--- config.mk ---
export PLATFORM = ihp-sg13g2
export DESIGN_NAME = rr_hold_arbiter
export DESIGN_NICKNAME = d
export VERILOG_FILES = /design/src/rtl/rr_hold_arbiter.sv
export SDC_FILE = /design/constraint.sdc
export NUM_CORES = 1
export LEC_CHECK = 0
export BUFFER_PORTS_ARGS = -buffer_cell sg13g2_buf_2
export CORE_MARGIN = 20
export CORE_UTILIZATION = 35
export DETAILED_ROUTE_END_ITERATION = 16
export HOLD_SLACK_MARGIN = 0.05
export SLEW_MARGIN = 20
export SYNTH_ARGS = -nofsm -noshare
export SYNTH_HDL_FRONTEND = slang
export SYNTH_SLANG_ARGS = --single-unit
--- constraint.sdc ---
create_clock -name clk -period 1.6 [get_ports clk]
set_input_delay 0.16 -clock clk [delete_from_list [all_inputs] [get_ports clk]]
set_output_delay 0.16 -clock clk [all_outputs]
set_load 0.01 [all_outputs]
--- src/rtl/rr_hold_arbiter.sv ---
// Round-robin arbiter with grant hold: the winner keeps the resource while it
// holds its request, up to MAX_HOLD cycles, then must pass through an idle cycle.
module rr_hold_arbiter #(
    parameter int unsigned N        = 4,
    parameter int unsigned MAX_HOLD = 8
) (
    input  logic                 clk,
    input  logic                 rst,
    input  logic                 en,
    input  logic [N-1:0]         req,
    output logic [N-1:0]         gnt,
    output logic                 gnt_valid,
    output logic [$clog2(N)-1:0] gnt_id,
    output logic                 timeout
);

    localparam int unsigned ID_W  = $clog2(N);
    localparam int unsigned CNT_W = (MAX_HOLD == 0) ? 1 : $clog2(MAX_HOLD + 1);

    typedef enum logic {
        IDLE = 1'b0,
        BUSY = 1'b1
    } state_e;

    state_e           state_q, state_d;
    logic [ID_W-1:0]  ptr_q, ptr_d;
    logic [CNT_W-1:0] hold_cnt_q, hold_cnt_d;
    logic [N-1:0]     gnt_q, gnt_d;
    logic             gnt_valid_q, gnt_valid_d;
    logic [ID_W-1:0]  gnt_id_q, gnt_id_d;
    logic             timeout_q, timeout_d;

    logic             found;
    logic [ID_W-1:0]  win;
    logic [ID_W:0]    sum;
    logic [ID_W-1:0]  next_ptr;

    // First requester at or after ptr in wrap order
    always_comb begin
        found = 1'b0;
        win   = '0;
        sum   = '0;
        for (int i = 0; i < N; i++) begin
            sum = {1'b0, ptr_q} + (ID_W+1)'(i);
            if (sum >= (ID_W+1)'(N)) begin
                sum = sum - (ID_W+1)'(N);
            end
            if (!found && req[sum[ID_W-1:0]]) begin
                found = 1'b1;
                win   = sum[ID_W-1:0];
            end
        end
    end

    assign next_ptr = (gnt_id_q == ID_W'(N - 1)) ? '0 : gnt_id_q + ID_W'(1);

    always_comb begin
        state_d     = state_q;
        ptr_d       = ptr_q;
        hold_cnt_d  = hold_cnt_q;
        gnt_d       = gnt_q;
        gnt_valid_d = gnt_valid_q;
        gnt_id_d    = gnt_id_q;
        timeout_d   = 1'b0;
        case (state_q)
            IDLE: begin
                gnt_d       = '0;
                gnt_valid_d = 1'b0;
                gnt_id_d    = '0;
                if (en && found) begin
                    state_d     = BUSY;
                    gnt_d[win]  = 1'b1;
                    gnt_valid_d = 1'b1;
                    gnt_id_d    = win;
                    hold_cnt_d  = CNT_W'(1);
                end
            end
            BUSY: begin
                // Release wins over timeout when both apply
                if (!en || !req[gnt_id_q]) begin
                    state_d     = IDLE;
                    gnt_d       = '0;
                    gnt_valid_d = 1'b0;
                    gnt_id_d    = '0;
                    ptr_d       = next_ptr;
                    hold_cnt_d  = '0;
                end else if (MAX_HOLD != 0 && hold_cnt_q == CNT_W'(MAX_HOLD)) begin
                    state_d     = IDLE;
                    gnt_d       = '0;
                    gnt_valid_d = 1'b0;
                    gnt_id_d    = '0;
                    ptr_d       = next_ptr;
                    hold_cnt_d  = '0;
                    timeout_d   = 1'b1;
                end else if (MAX_HOLD != 0 && hold_cnt_q != CNT_W'(MAX_HOLD)) begin
                    hold_cnt_d = hold_cnt_q + CNT_W'(1);
                end
            end
            default: begin
                state_d     = IDLE;
                gnt_d       = '0;
                gnt_valid_d = 1'b0;
                gnt_id_d    = '0;
                hold_cnt_d  = '0;
            end
        endcase
    end

    always_ff @(posedge clk or posedge rst) begin
        if (rst) begin
            state_q     <= IDLE;
            ptr_q       <= '0;
            hold_cnt_q  <= '0;
            gnt_q       <= '0;
            gnt_valid_q <= 1'b0;
            gnt_id_q    <= '0;
            timeout_q   <= 1'b0;
        end else begin
            state_q     <= state_d;
            ptr_q       <= ptr_d;
            hold_cnt_q  <= hold_cnt_d;
            gnt_q       <= gnt_d;
            gnt_valid_q <= gnt_valid_d;
            gnt_id_q    <= gnt_id_d;
            timeout_q   <= timeout_d;
        end
    end

    assign gnt       = gnt_q;
    assign gnt_valid = gnt_valid_q;
    assign gnt_id    = gnt_id_q;
    assign timeout   = timeout_q;

endmodule

==> run_results.csv, run 1 <==
group,metric,value,unit
yosys,ys_types,25,
routing,wirelength,2.753,mm
global_route,grt_max_degree,9,
placed_design,gp_congestion,0.5030,
timing,hold_viol,0,
setup_path,rr_startpoint,"gnt_id[0]",
global_route,grt_antenna_before_repair,0,
yosys,synth_compound_area_frac,0.1126,
routing,drc_errors,0,
global_route,grt_pass1_vias,754,
timing,max_slew_margin,0.8774,
final_layout,antennaDiodeCount,0,
power_and_ir_drop,p_leak,146.9,nW
yosys,yosysTopAreaCellShare,0.4856,
yosys,yosys.area_share.simple,0.3058,
placed_design,dp_hpwl,2.162,mm
clocking,cts_repair_resize_count,0,
status,outcome,"completed",
yosys,ys_ff_latch,15,
yosys,synth_ff_type,"dfrbpq_1",
setup_path,cp-endpoint,"hold_cnt_q[3]",
placed_design,portBuffers,14,
die,fp.dieW,105.8,um
global_route,grt_pass1_wl,4.593,mm
run,max_cap_violations,0,
setup_path,r2r_end,"hold_cnt_q[3]",
die,die_h,105.8,um
timing,rsz0062_at_grt,"false",
final_layout,layout-drive-gt1-share,0.2091,
power_and_ir_drop,switching_share,0.2564,
final_layout,fillCellCount,252,
global_route,grtUsageTotal,0.03909,
yosys,synth_xor_xnor_area_share,0.009593,
setup_path,arrival,1160,ps
global_route,grt_overflow,0,
clocking,htree_levels,2,
yosys,synth_common_cells,"dfrbpq_1, nand3b_1, o21ai_1",
setup_path,crit_type,"register to register",
clocking,clk_pin_slew,50,ps
yosys,ys_top_cells_by_area,"dfrbpq_1, nand3b_1, o21ai_1",
die,tap-cell-count,0,
setup_path,start_kind,"register",
setup_path,startpoint,"gnt_id[0]",
final_layout,final_nets,118,
yosys,yosysTopAreaCell,"dfrbpq_1",
clocking,cts_sinks,15,
yosys,syn_nets,96,
setup_path,crit_required,1660,ps
clocking,cts_tree,"built",
routing,post_drt_via_cell_ratio,6.573,
power_and_ir_drop,power_frac_seq,0.616,
setup_path,rrSetupSlack,500,ps
final_layout,syn_to_final_growth,11.75,%
die,start_util,0.3833,
die,fp-row-count,16,
clocking,postCtsSetupBuffers,0,
setup_path,crit_path_end_kind,"register",
power_and_ir_drop,p_sw,0.0002882,W
timing,tns,0,ps
clocking,cts_hold_buf,0,
yosys,syn-cell-area,1513,um^2
timing,hold_ws,195.9,ps
timing,fin_crit_sh,0.6893,
power_and_ir_drop,p_int,0.0008359,W
die,core,3948,um^2
timing,drv_fanout,0,
timing,finalSetupViolCount,0,
routing,drtAntennaViolNets,0,
routing,first_pass_iters,4,
power_and_ir_drop,peakVddDrop,5.757,mV
timing,worst_slew_pin_slew,307.5,ps
yosys,synth-seq-area-share,0.4856,
clocking,clock_latency,180,ps
clocking,cts-root-buf,"buf_2",
power_and_ir_drop,pwr-share-clk,0.130,
routing,drt_iter0_markers,63,
setup_path,r2r_cells,5,
timing,finClkSkew,5.370,ps
setup_path,worstPathMaxFanout,8,
die,die-area,11180,um^2
final_layout,design_area,1691,um^2
yosys,synth.area.mux_share,0.06235,
placed_design,place_area,1640,um^2
clocking,cts_buffers,5,
yosys,syn_area_per_cell,17.00,um^2
routing,wl_per_cell,25.03,um
timing,fmaxAchievable,906.8,MHz
power_and_ir_drop,powerDensity,664.8,nW/um^2
timing,finalMaxSlewViolations,0,
yosys,synth_comb_area_leader,"simple AND/OR/NAND/NOR gates",
worst_hold_path,hold_path_class,"input port to register",
yosys,ys_warn_count,1,
timing,post-route-min-period,1103,ps
clocking,cts_buffer_depth,2,
routing,vias,723,
yosys,postSynthCellCount,89,
yosys,yosysMostFrequentCell,"dfrbpq_1",
power_and_ir_drop,comb_power_share,0.254,
die,ios,15,
## worst max-delay path, stage by stage (launching register included)
cell,delay (ps)
dfrbpq_1,260
mux2_2,220
a22oi_1,130
buf_1,180
or4_1,120
nand3_1,60
## kinds of logic (layout without fill, tap and decap cells)
logic type,Yosys count,after routing
and+or+nand+nor,46,46
DFF,15,15
AOI/OAI and AO/OA,17,17
buffers and inverters,5,26
xor gates and xnor gates,1,1
muxes,5,5
## worst min path at each step
stage               startpoint         to  slack (ps)  cells past startpoint
global placement        gnt[1]     gnt[1]         290                      2
global route                en  gnt_id[1]         200                      3
detailed placement      gnt[0]     gnt[0]         290                      2
finish                      en  gnt_id[1]         200                      3
CTS                         en  gnt_id[1]         200                      3
floorplan                   en  gnt_id[1]         270                      2
## stage by stage
stage	total power [W]	setup slack [ps]	instances	utilization
after detailed placement	0.0009845	524.1	104	0.4154
after floorplan	0.0008904	545.7	89	-
after global placement	0.0009755	586.0	104	0.4154
after CTS	0.001130	500.5	110	0.4283
final	0.001124	497.2	110	0.4283
after global routing	0.001186	413.0	110	0.4283
## routing by layer
| metal | GRT usage | vias to the layer above | wire length [um] |
|---|---|---|---|
| Metal1 | - | 368 | - |
| Metal2 | 0.09623 | 329 | 1345 |
| Metal3 | 0.06413 | 26 | 1300 |
| Metal4 | 0 | 0 | 107 |
| Metal5 | 0 | - | 0 |
## final cells by class
cell class	count	area, um^2	share of cell area
clock buffer	5	45.36	0.02682
clock inverter	1	5.443	0.003219
inverter	4	21.77	0.01288
multi-input combinational	69	742.1	0.4388
sequential	15	734.8	0.4345
timing repair buffer	16	141.5	0.08369
## placed cells by master, fill, tap and decap left out, drive strengths merged
cell / instances
nand4: 1
buf: 21
a21o: 3
nor2b: 4
nand2: 6
mux2: 5
or3: 2
nor3: 1
a22oi: 3
or4: 2
and2: 5
nor2: 3
or2: 3
nand2b: 3
nand3b: 8
nand3: 6
o21ai: 7
dfrbpq: 15
a21oi: 4
xor2: 1
inv: 5
and3: 2
## flip-flops by register name, indices dropped and copies added, names as in the netlist
signal      count
gnt             4
hold_cnt_q      4
gnt_id          2
ptr_q           2
gnt_valid       1
state_q         1
timeout         1
## power groups by stage
stage	clock, W	combinational [W]	sequential (W)
floorplan	0	0.000200	0.000690
global placement	0	0.000281	0.000694
detailed placement	0	0.000285	0.000700
CTS	0.000150	0.000287	0.000694
global route	0.000164	0.000318	0.000704
finish	0.000146	0.000285	0.000693
(Power assumes the default switching activity.)
==> inputs of run 2 (changes only) <==
--- a/config.mk
+++ b/config.mk
@@ -5,6 +5,7 @@
 export SDC_FILE = /design/constraint.sdc
 export NUM_CORES = 1
 export LEC_CHECK = 0
+export ABC_AREA = 1
 export BUFFER_PORTS_ARGS = -buffer_cell sg13g2_buf_2
 export CORE_MARGIN = 20
 export CORE_UTILIZATION = 35
==> constraint.sdc (replaced) <==
create_clock -name clk -period 0.9 [get_ports clk]
set_input_delay 0.09 -clock clk [delete_from_list [all_inputs] [get_ports clk]]
set_output_delay 0.09 -clock clk [all_outputs]
set_load 0.01 [all_outputs]
==> run_results.csv, run 2 <==
group,metric,value,unit
yosys,syn-cell-area,1696,um^2
timing,finalSetupViolCount,9,
die,fp.dieW,109.6,um
timing,worst_slack,-170.3,ps
placed_design,place_ws,-147.3,ps
clocking,cts_buffers,5,
yosys,syn_area_per_cell,12.85,um^2
timing,worst_slew_pin_slew,233.5,ps
routing,vias,934,
global_route,grt_max_degree,9,
die,core,4442,um^2
final_layout,instances_no_fill,175,
timing,max_slew_margin,0.9069,
timing,fmaxAchievable,934.3,MHz
setup_path,start_kind,"register",
yosys,yosysTopAreaCell,"dfrbpq_1",
status,failed_checks,"setup timing",
clocking,cts_hold_buf,0,
die,fp-row-count,17,
placed_design,dp_hpwl,2.486,mm
power_and_ir_drop,comb_power_share,0.481,
power_and_ir_drop,p_int,0.001974,W
clocking,cts_sinks,15,
routing,post_drt_via_cell_ratio,5.337,
routing,wirelength,3.439,mm
placed_design,dp_cells,165,
final_layout,final_nets,181,
setup_path,path_buf_inv,1,
clocking,clk_pin_slew,50,ps
setup_path,crit_path_end_kind,"register",
placed_design,portBuffers,14,
final_layout,layout_commonest_cell,"nand2_1",
routing,drt_iter0_markers,43,
power_and_ir_drop,power_frac_seq,0.426,
yosys,ys_top_cells_by_area,"dfrbpq_1, nand2_1, nor2_1",
setup_path,crit_required,960,ps
yosys,yosysMostFrequentCell,"nand2_1",
clocking,cts_tree,"built",
yosys,ys_types,20,
final_layout,utilization,0.4890,
clocking,htree_levels,2,
die,tap-cell-count,0,
final_layout,multiInputGateArea,959.8,um^2
global_route,grtUsageTotal,0.03997,
timing,hold_viol,0,
routing,wl_per_cell,19.65,um
global_route,grt_pass1_wl,5.436,mm
yosys,synth_common_cells,"nand2_1, dfrbpq_1, inv_1",
status,outcome,"finished, violations left",
yosys,ys_ff_latch,15,
power_and_ir_drop,switching_share,0.3677,
die,die_h,109.6,um
final_layout,final_cell_mix,"nand2_1, buf_2, buf_1, nand2_2, inv_1",
die,die-area,12020,um^2
global_route,grt_pass1_vias,947,
timing,drv_fanout,0,
die,ios,15,
placed_design,gp_congestion,0.5051,
clocking,cts-root-buf,"buf_2",
routing,first_pass_iters,4,
timing,post-route-min-period,1070,ps
yosys,ys_warn_count,1,
final_layout,antennaDiodeCount,0,
yosys,syn_nets,139,
power_and_ir_drop,p_leak,150.1,nW
timing,finClkSkew,12.61,ps
yosys,yosysTopAreaCellShare,0.4332,
yosys,synth_ff_type,"dfrbpq_1",
setup_path,crit_family,"simple AND/OR/NAND/NOR gates",
timing,fin_crit_sh,1.189,
final_layout,seq_area,738.5,um^2
power_and_ir_drop,p_sw,0.001148,W
global_route,grt_antenna_before_repair,0,
timing,finalMaxSlewViolations,0,
setup_path,cp_cell_sequence,"buf_8 -> xor2_1 -> nor2_2 -> nor2_2 -> a21oi_2 -> a21oi_2 -> nand3_1 -> nand2_1",
worst_hold_path,hold_path_class,"input port to register",
final_layout,fillCellCount,276,
run,max_cap_violations,0,
setup_path,crit_slowest_cell,"dfrbpq_2",
final_layout,syn_to_final_growth,28.02,%
routing,drc_errors,0,
global_route,grt_overflow,0,
final_layout,layout-drive-gt1-share,0.3486,
setup_path,arrival,1130,ps
timing,tns,-1054,ps
clocking,cts_buffer_depth,2,
power_and_ir_drop,pwr-share-clk,0.093,
yosys,postSynthCellCount,132,
routing,drtAntennaViolNets,0,
yosys,synth-seq-area-share,0.4332,
die,start_util,0.3819,
setup_path,slowest_delay,220,ps
timing,rsz0062_at_grt,"true",
clocking,clock_latency,180,ps
power_and_ir_drop,powerDensity,1438,nW/um^2
setup_path,crit_type,"register to register",
setup_path,worstPathMaxFanout,6,
power_and_ir_drop,peakVddDrop,40.98,mV
run 2: cell types whose count changed after synthesis, moves of 4 or more:
cell / delta
nand3b_1: -8
nand2_2: +4
nor2_2: +5
nor2_1: +8
inv_1: +10
nand2_1: +45
run 2: power groups by stage:
stage | Sequential (W) | Clock (W) | Combinational, W
after CTS | 0.00133 | 0.000300 | 0.00143
final | 0.00133 | 0.000291 | 0.00150
after global placement | 0.00134 | 0 | 0.00129
after floorplan | 0.00136 | 0 | 0.000881
after global routing | 0.00135 | 0.000327 | 0.00167
after detailed placement | 0.00135 | 0 | 0.00133
run 2: final timing paths:
kind	from	to	slack, ps	cells after the start
hold reg to reg	gnt[2]	gnt[2]	300	2
min in group asynchronous	rst	hold_cnt_q[3]	310	2
hold / removal	en	gnt_id[1]	250	5
setup reg to reg	ptr_q[0]	gnt[1]	-170	8
setup / recovery	ptr_q[0]	gnt[1]	-170	8
max in group asynchronous	rst	gnt_id[1]	460	3
run 2: cell type report:
type / instances / share of cell area
Multi-Input combinational cell: 101 / 0.4419
Sequential cell: 15 / 0.3400
Timing Repair Buffer: 36 / 0.1487
Inverter: 15 / 0.03926
Clock buffer: 7 / 0.02757
Clock inverter: 1 / 0.002506
run 2: timing repair:
item,4_1_cts,5_1_grt
setup buffers,1,1
setup endpoints to repair,15,15
pin swaps,9,8
gates resized for setup,13,8
run 2: worst reg2reg max path: stages (launching register included):
cell and delay, ps:
dfrbpq_2 220, buf_8 90, xor2_1 170, nor2_2 70, nor2_2 90, a21oi_2 70, a21oi_2 110, nand3_1 100
nand2_1 40
run 2: kinds of logic after synthesis:
group	count (synthesis)	share of synthesized area
and+or+nand+nor	84	0.3947
buffers and inverters	16	0.06310
DFF	15	0.4332
AOI/OAI and AO/OA	13	0.07487
xor gates and xnor gates	4	0.03422
run 2: through the flow:
stage,hold slack (ps),instance area [um^2],power [W]
after floorplan,257.3,1722,0.002244
after global placement,284.8,2005,0.002628
after detailed placement,283.1,2005,0.002674
after CTS,273.8,2134,0.003057
after global routing,279.1,2172,0.003345
final,254.4,2172,0.003123
run 2: routing by layer:
metal   share of wire  wire (um)  vias up  global-route usage
Metal2           0.52       1798      405             0.09518
Metal5              0          0        -                   0
Metal4          0.036        123        0                   0
Metal3           0.44       1517       22             0.06793
Metal1              -          -      507                   -
==> inputs of run 3 (changes only) <==
==> constraint.sdc (replaced) <==
create_clock -name clk -period 0.9 [get_ports clk]
set_input_delay 0.045 -clock clk [delete_from_list [all_inputs] [get_ports clk]]
set_output_delay 0.045 -clock clk [all_outputs]
set_load 0.01 [all_outputs]
==> run_results.csv, run 3 (synthesis gave the netlist of run 2 again) <==
group,metric,value,unit
timing,hold_viol,0,
routing,post_drt_via_cell_ratio,5.253,
routing,vias,914,
worst_hold_path,hold_end,"gnt_id[1]",
power_and_ir_drop,p_int,0.001968,W
final_layout,final_cell_mix,"nand2_1, buf_2, buf_1, inv_1",
setup_path,rrSetupSlack,-180,ps
setup_path,worstPathMaxFanout,8,
global_route,grt_pass1_vias,979,
status,failed_checks,"setup timing",
clocking,htree_levels,2,
timing,drv_fanout,0,
timing,finalMaxSlewViolations,0,
power_and_ir_drop,pwr-share-clk,0.089,
final_layout,utilization,0.4820,
run,max_cap_violations,0,
final_layout,layout-drive-gt1-share,0.3161,
worst_hold_path,hold_path_class,"input port to register",
timing,tns,-1080,ps
placed_design,portBuffers,14,
routing,wirelength,3.108,mm
timing,worst_slew_pin_slew,224.6,ps
global_route,grt_max_degree,9,
routing,drc_errors,0,
power_and_ir_drop,p_leak,153.8,nW
setup_path,r2r_cells,9,
clocking,clk_pin_slew,50,ps
power_and_ir_drop,comb_power_share,0.477,
power_and_ir_drop,powerDensity,1438,nW/um^2
final_layout,fillCellCount,273,
die,fp-row-count,17,
global_route,grt_antenna_before_repair,0,
timing,rsz0062_at_grt,"true",
clocking,cts_tree,"built",
setup_path,crit_path_end_kind,"register",
worst_hold_path,holdCritStartpoint,"en",
setup_path,rr_startpoint,"ptr_q[0]",
setup_path,arrival,1140,ps
power_and_ir_drop,peakVddDrop,13.28,mV
status,outcome,"finished, violations left",
global_route,grt_pass1_wl,5.364,mm
setup_path,r2r_end,"gnt[2]",
final_layout,layout_commonest_cell,"nand2_1",
timing,max_slew_margin,0.9104,
die,tap-cell-count,0,
die,fp.dieW,109.6,um
setup_path,crit_required,960,ps
placed_design,dp_hpwl,2.429,mm
timing,post-route-min-period,1078,ps
power_and_ir_drop,switching_share,0.3608,
global_route,grt_overflow,0,
power_and_ir_drop,power_frac_seq,0.434,
timing,finClkSkew,6.280,ps
final_layout,antennaDiodeCount,0,
timing,worst_slack,-178.1,ps
placed_design,gp_congestion,0.5044,
final_layout,syn_to_final_growth,26.20,%
final_layout,final_nets,181,
routing,drtAntennaViolNets,0,
setup_path,start_kind,"register",
clocking,cts-root-buf,"buf_2",
routing,drt_iter0_markers,42,
worst_hold_path,hold_path_depth,5,
timing,finalSetupViolCount,11,
global_route,grtUsageTotal,0.03844,
routing,wl_per_cell,17.86,um
setup_path,crit_type,"register to register",
clocking,cts_buffers,5,
timing,fmaxAchievable,927.5,MHz
die,start_util,0.3819,
routing,first_pass_iters,4,
timing,fin_crit_sh,1.198,
clocking,cts_sinks,15,
die,die-area,12020,um^2
power_and_ir_drop,p_sw,0.001111,W
die,ios,15,
die,die_h,109.6,um
clocking,clock_latency,170,ps
die,core,4442,um^2
clocking,cts_buffer_depth,2,
-- run 3: cell types whose count changed in the layout (fill, tap and decap cells not counted), sizes merged --
cell / delta
buf: -1
-- run 3: worst max path at each step --
stage               slack (ps)     start  cells after the start     end
global placement          -130  ptr_q[0]                     10  gnt[1]
floorplan                  -20  ptr_q[0]                      9  gnt[2]
CTS                       -160  ptr_q[0]                      8  gnt[2]
finish                    -180  ptr_q[0]                      9  gnt[2]
detailed placement        -150  ptr_q[0]                      8  gnt[2]
global route              -250  ptr_q[0]                      9  gnt[2]
-- run 3: final cells by class --
type	count	area, um^2	share of cell area
flip-flops and latches	15	738.5	0.3449
clock buffers	6	52.62	0.02458
repair buffers	36	321.1	0.1500
clock inverters	1	5.443	0.002542
inverters	15	85.28	0.03983
multi-input cells	101	938.0	0.4381
-- run 3: metal layers --
metal   routed length, um  up-vias  global-route usage
Metal1                  -      507                   -
Metal2               1584      401             0.09281
Metal3               1499        6             0.06437
Metal4                 24        0                   0
Metal5                  0        -                   0
-- run 3: critical path, stage by stage (launching register included) --
cell and delay (ps):
dfrbpq_2 210, buf_8 90, xnor2_1 140, buf_1 110, nand4_1 110, nand2_1 70, nor2_2 60, nor2_2 60
nand2b_1 60, nand2_1 40
-- run 3: through the flow --
stage	area (um^2)	power [W]	cells	hold slack, ps	setup slack (ps)
CTS	2128	0.003056	174	219.9	-158.3
global route	2141	0.003308	174	258.6	-246.7
global placement	1989	0.002622	163	275.7	-132.1
finish	2141	0.003079	174	220.8	-178.1
floorplan	1722	0.002244	132	212.3	-17.74
detailed placement	1989	0.002662	163	275.1	-148.9
-- run 3: power groups by stage --
stage,Clock [W],Sequential (W),Combinational (W)
after floorplan,0,0.00136,0.000881
after global placement,0,0.00134,0.00128
after detailed placement,0,0.00135,0.00131
after CTS,0.000282,0.00134,0.00144
after global routing,0.000307,0.00136,0.00164
final,0.000274,0.00134,0.00147
-- run 3: what timing repair did --
item | 4_1_cts | 5_1_grt
pin swaps | 10 | 3
setup buffers | 4 | 1
resized for setup | 11 | 4
hold buffers | 0 | 0
endpoints found under the setup margin | 15 | 15
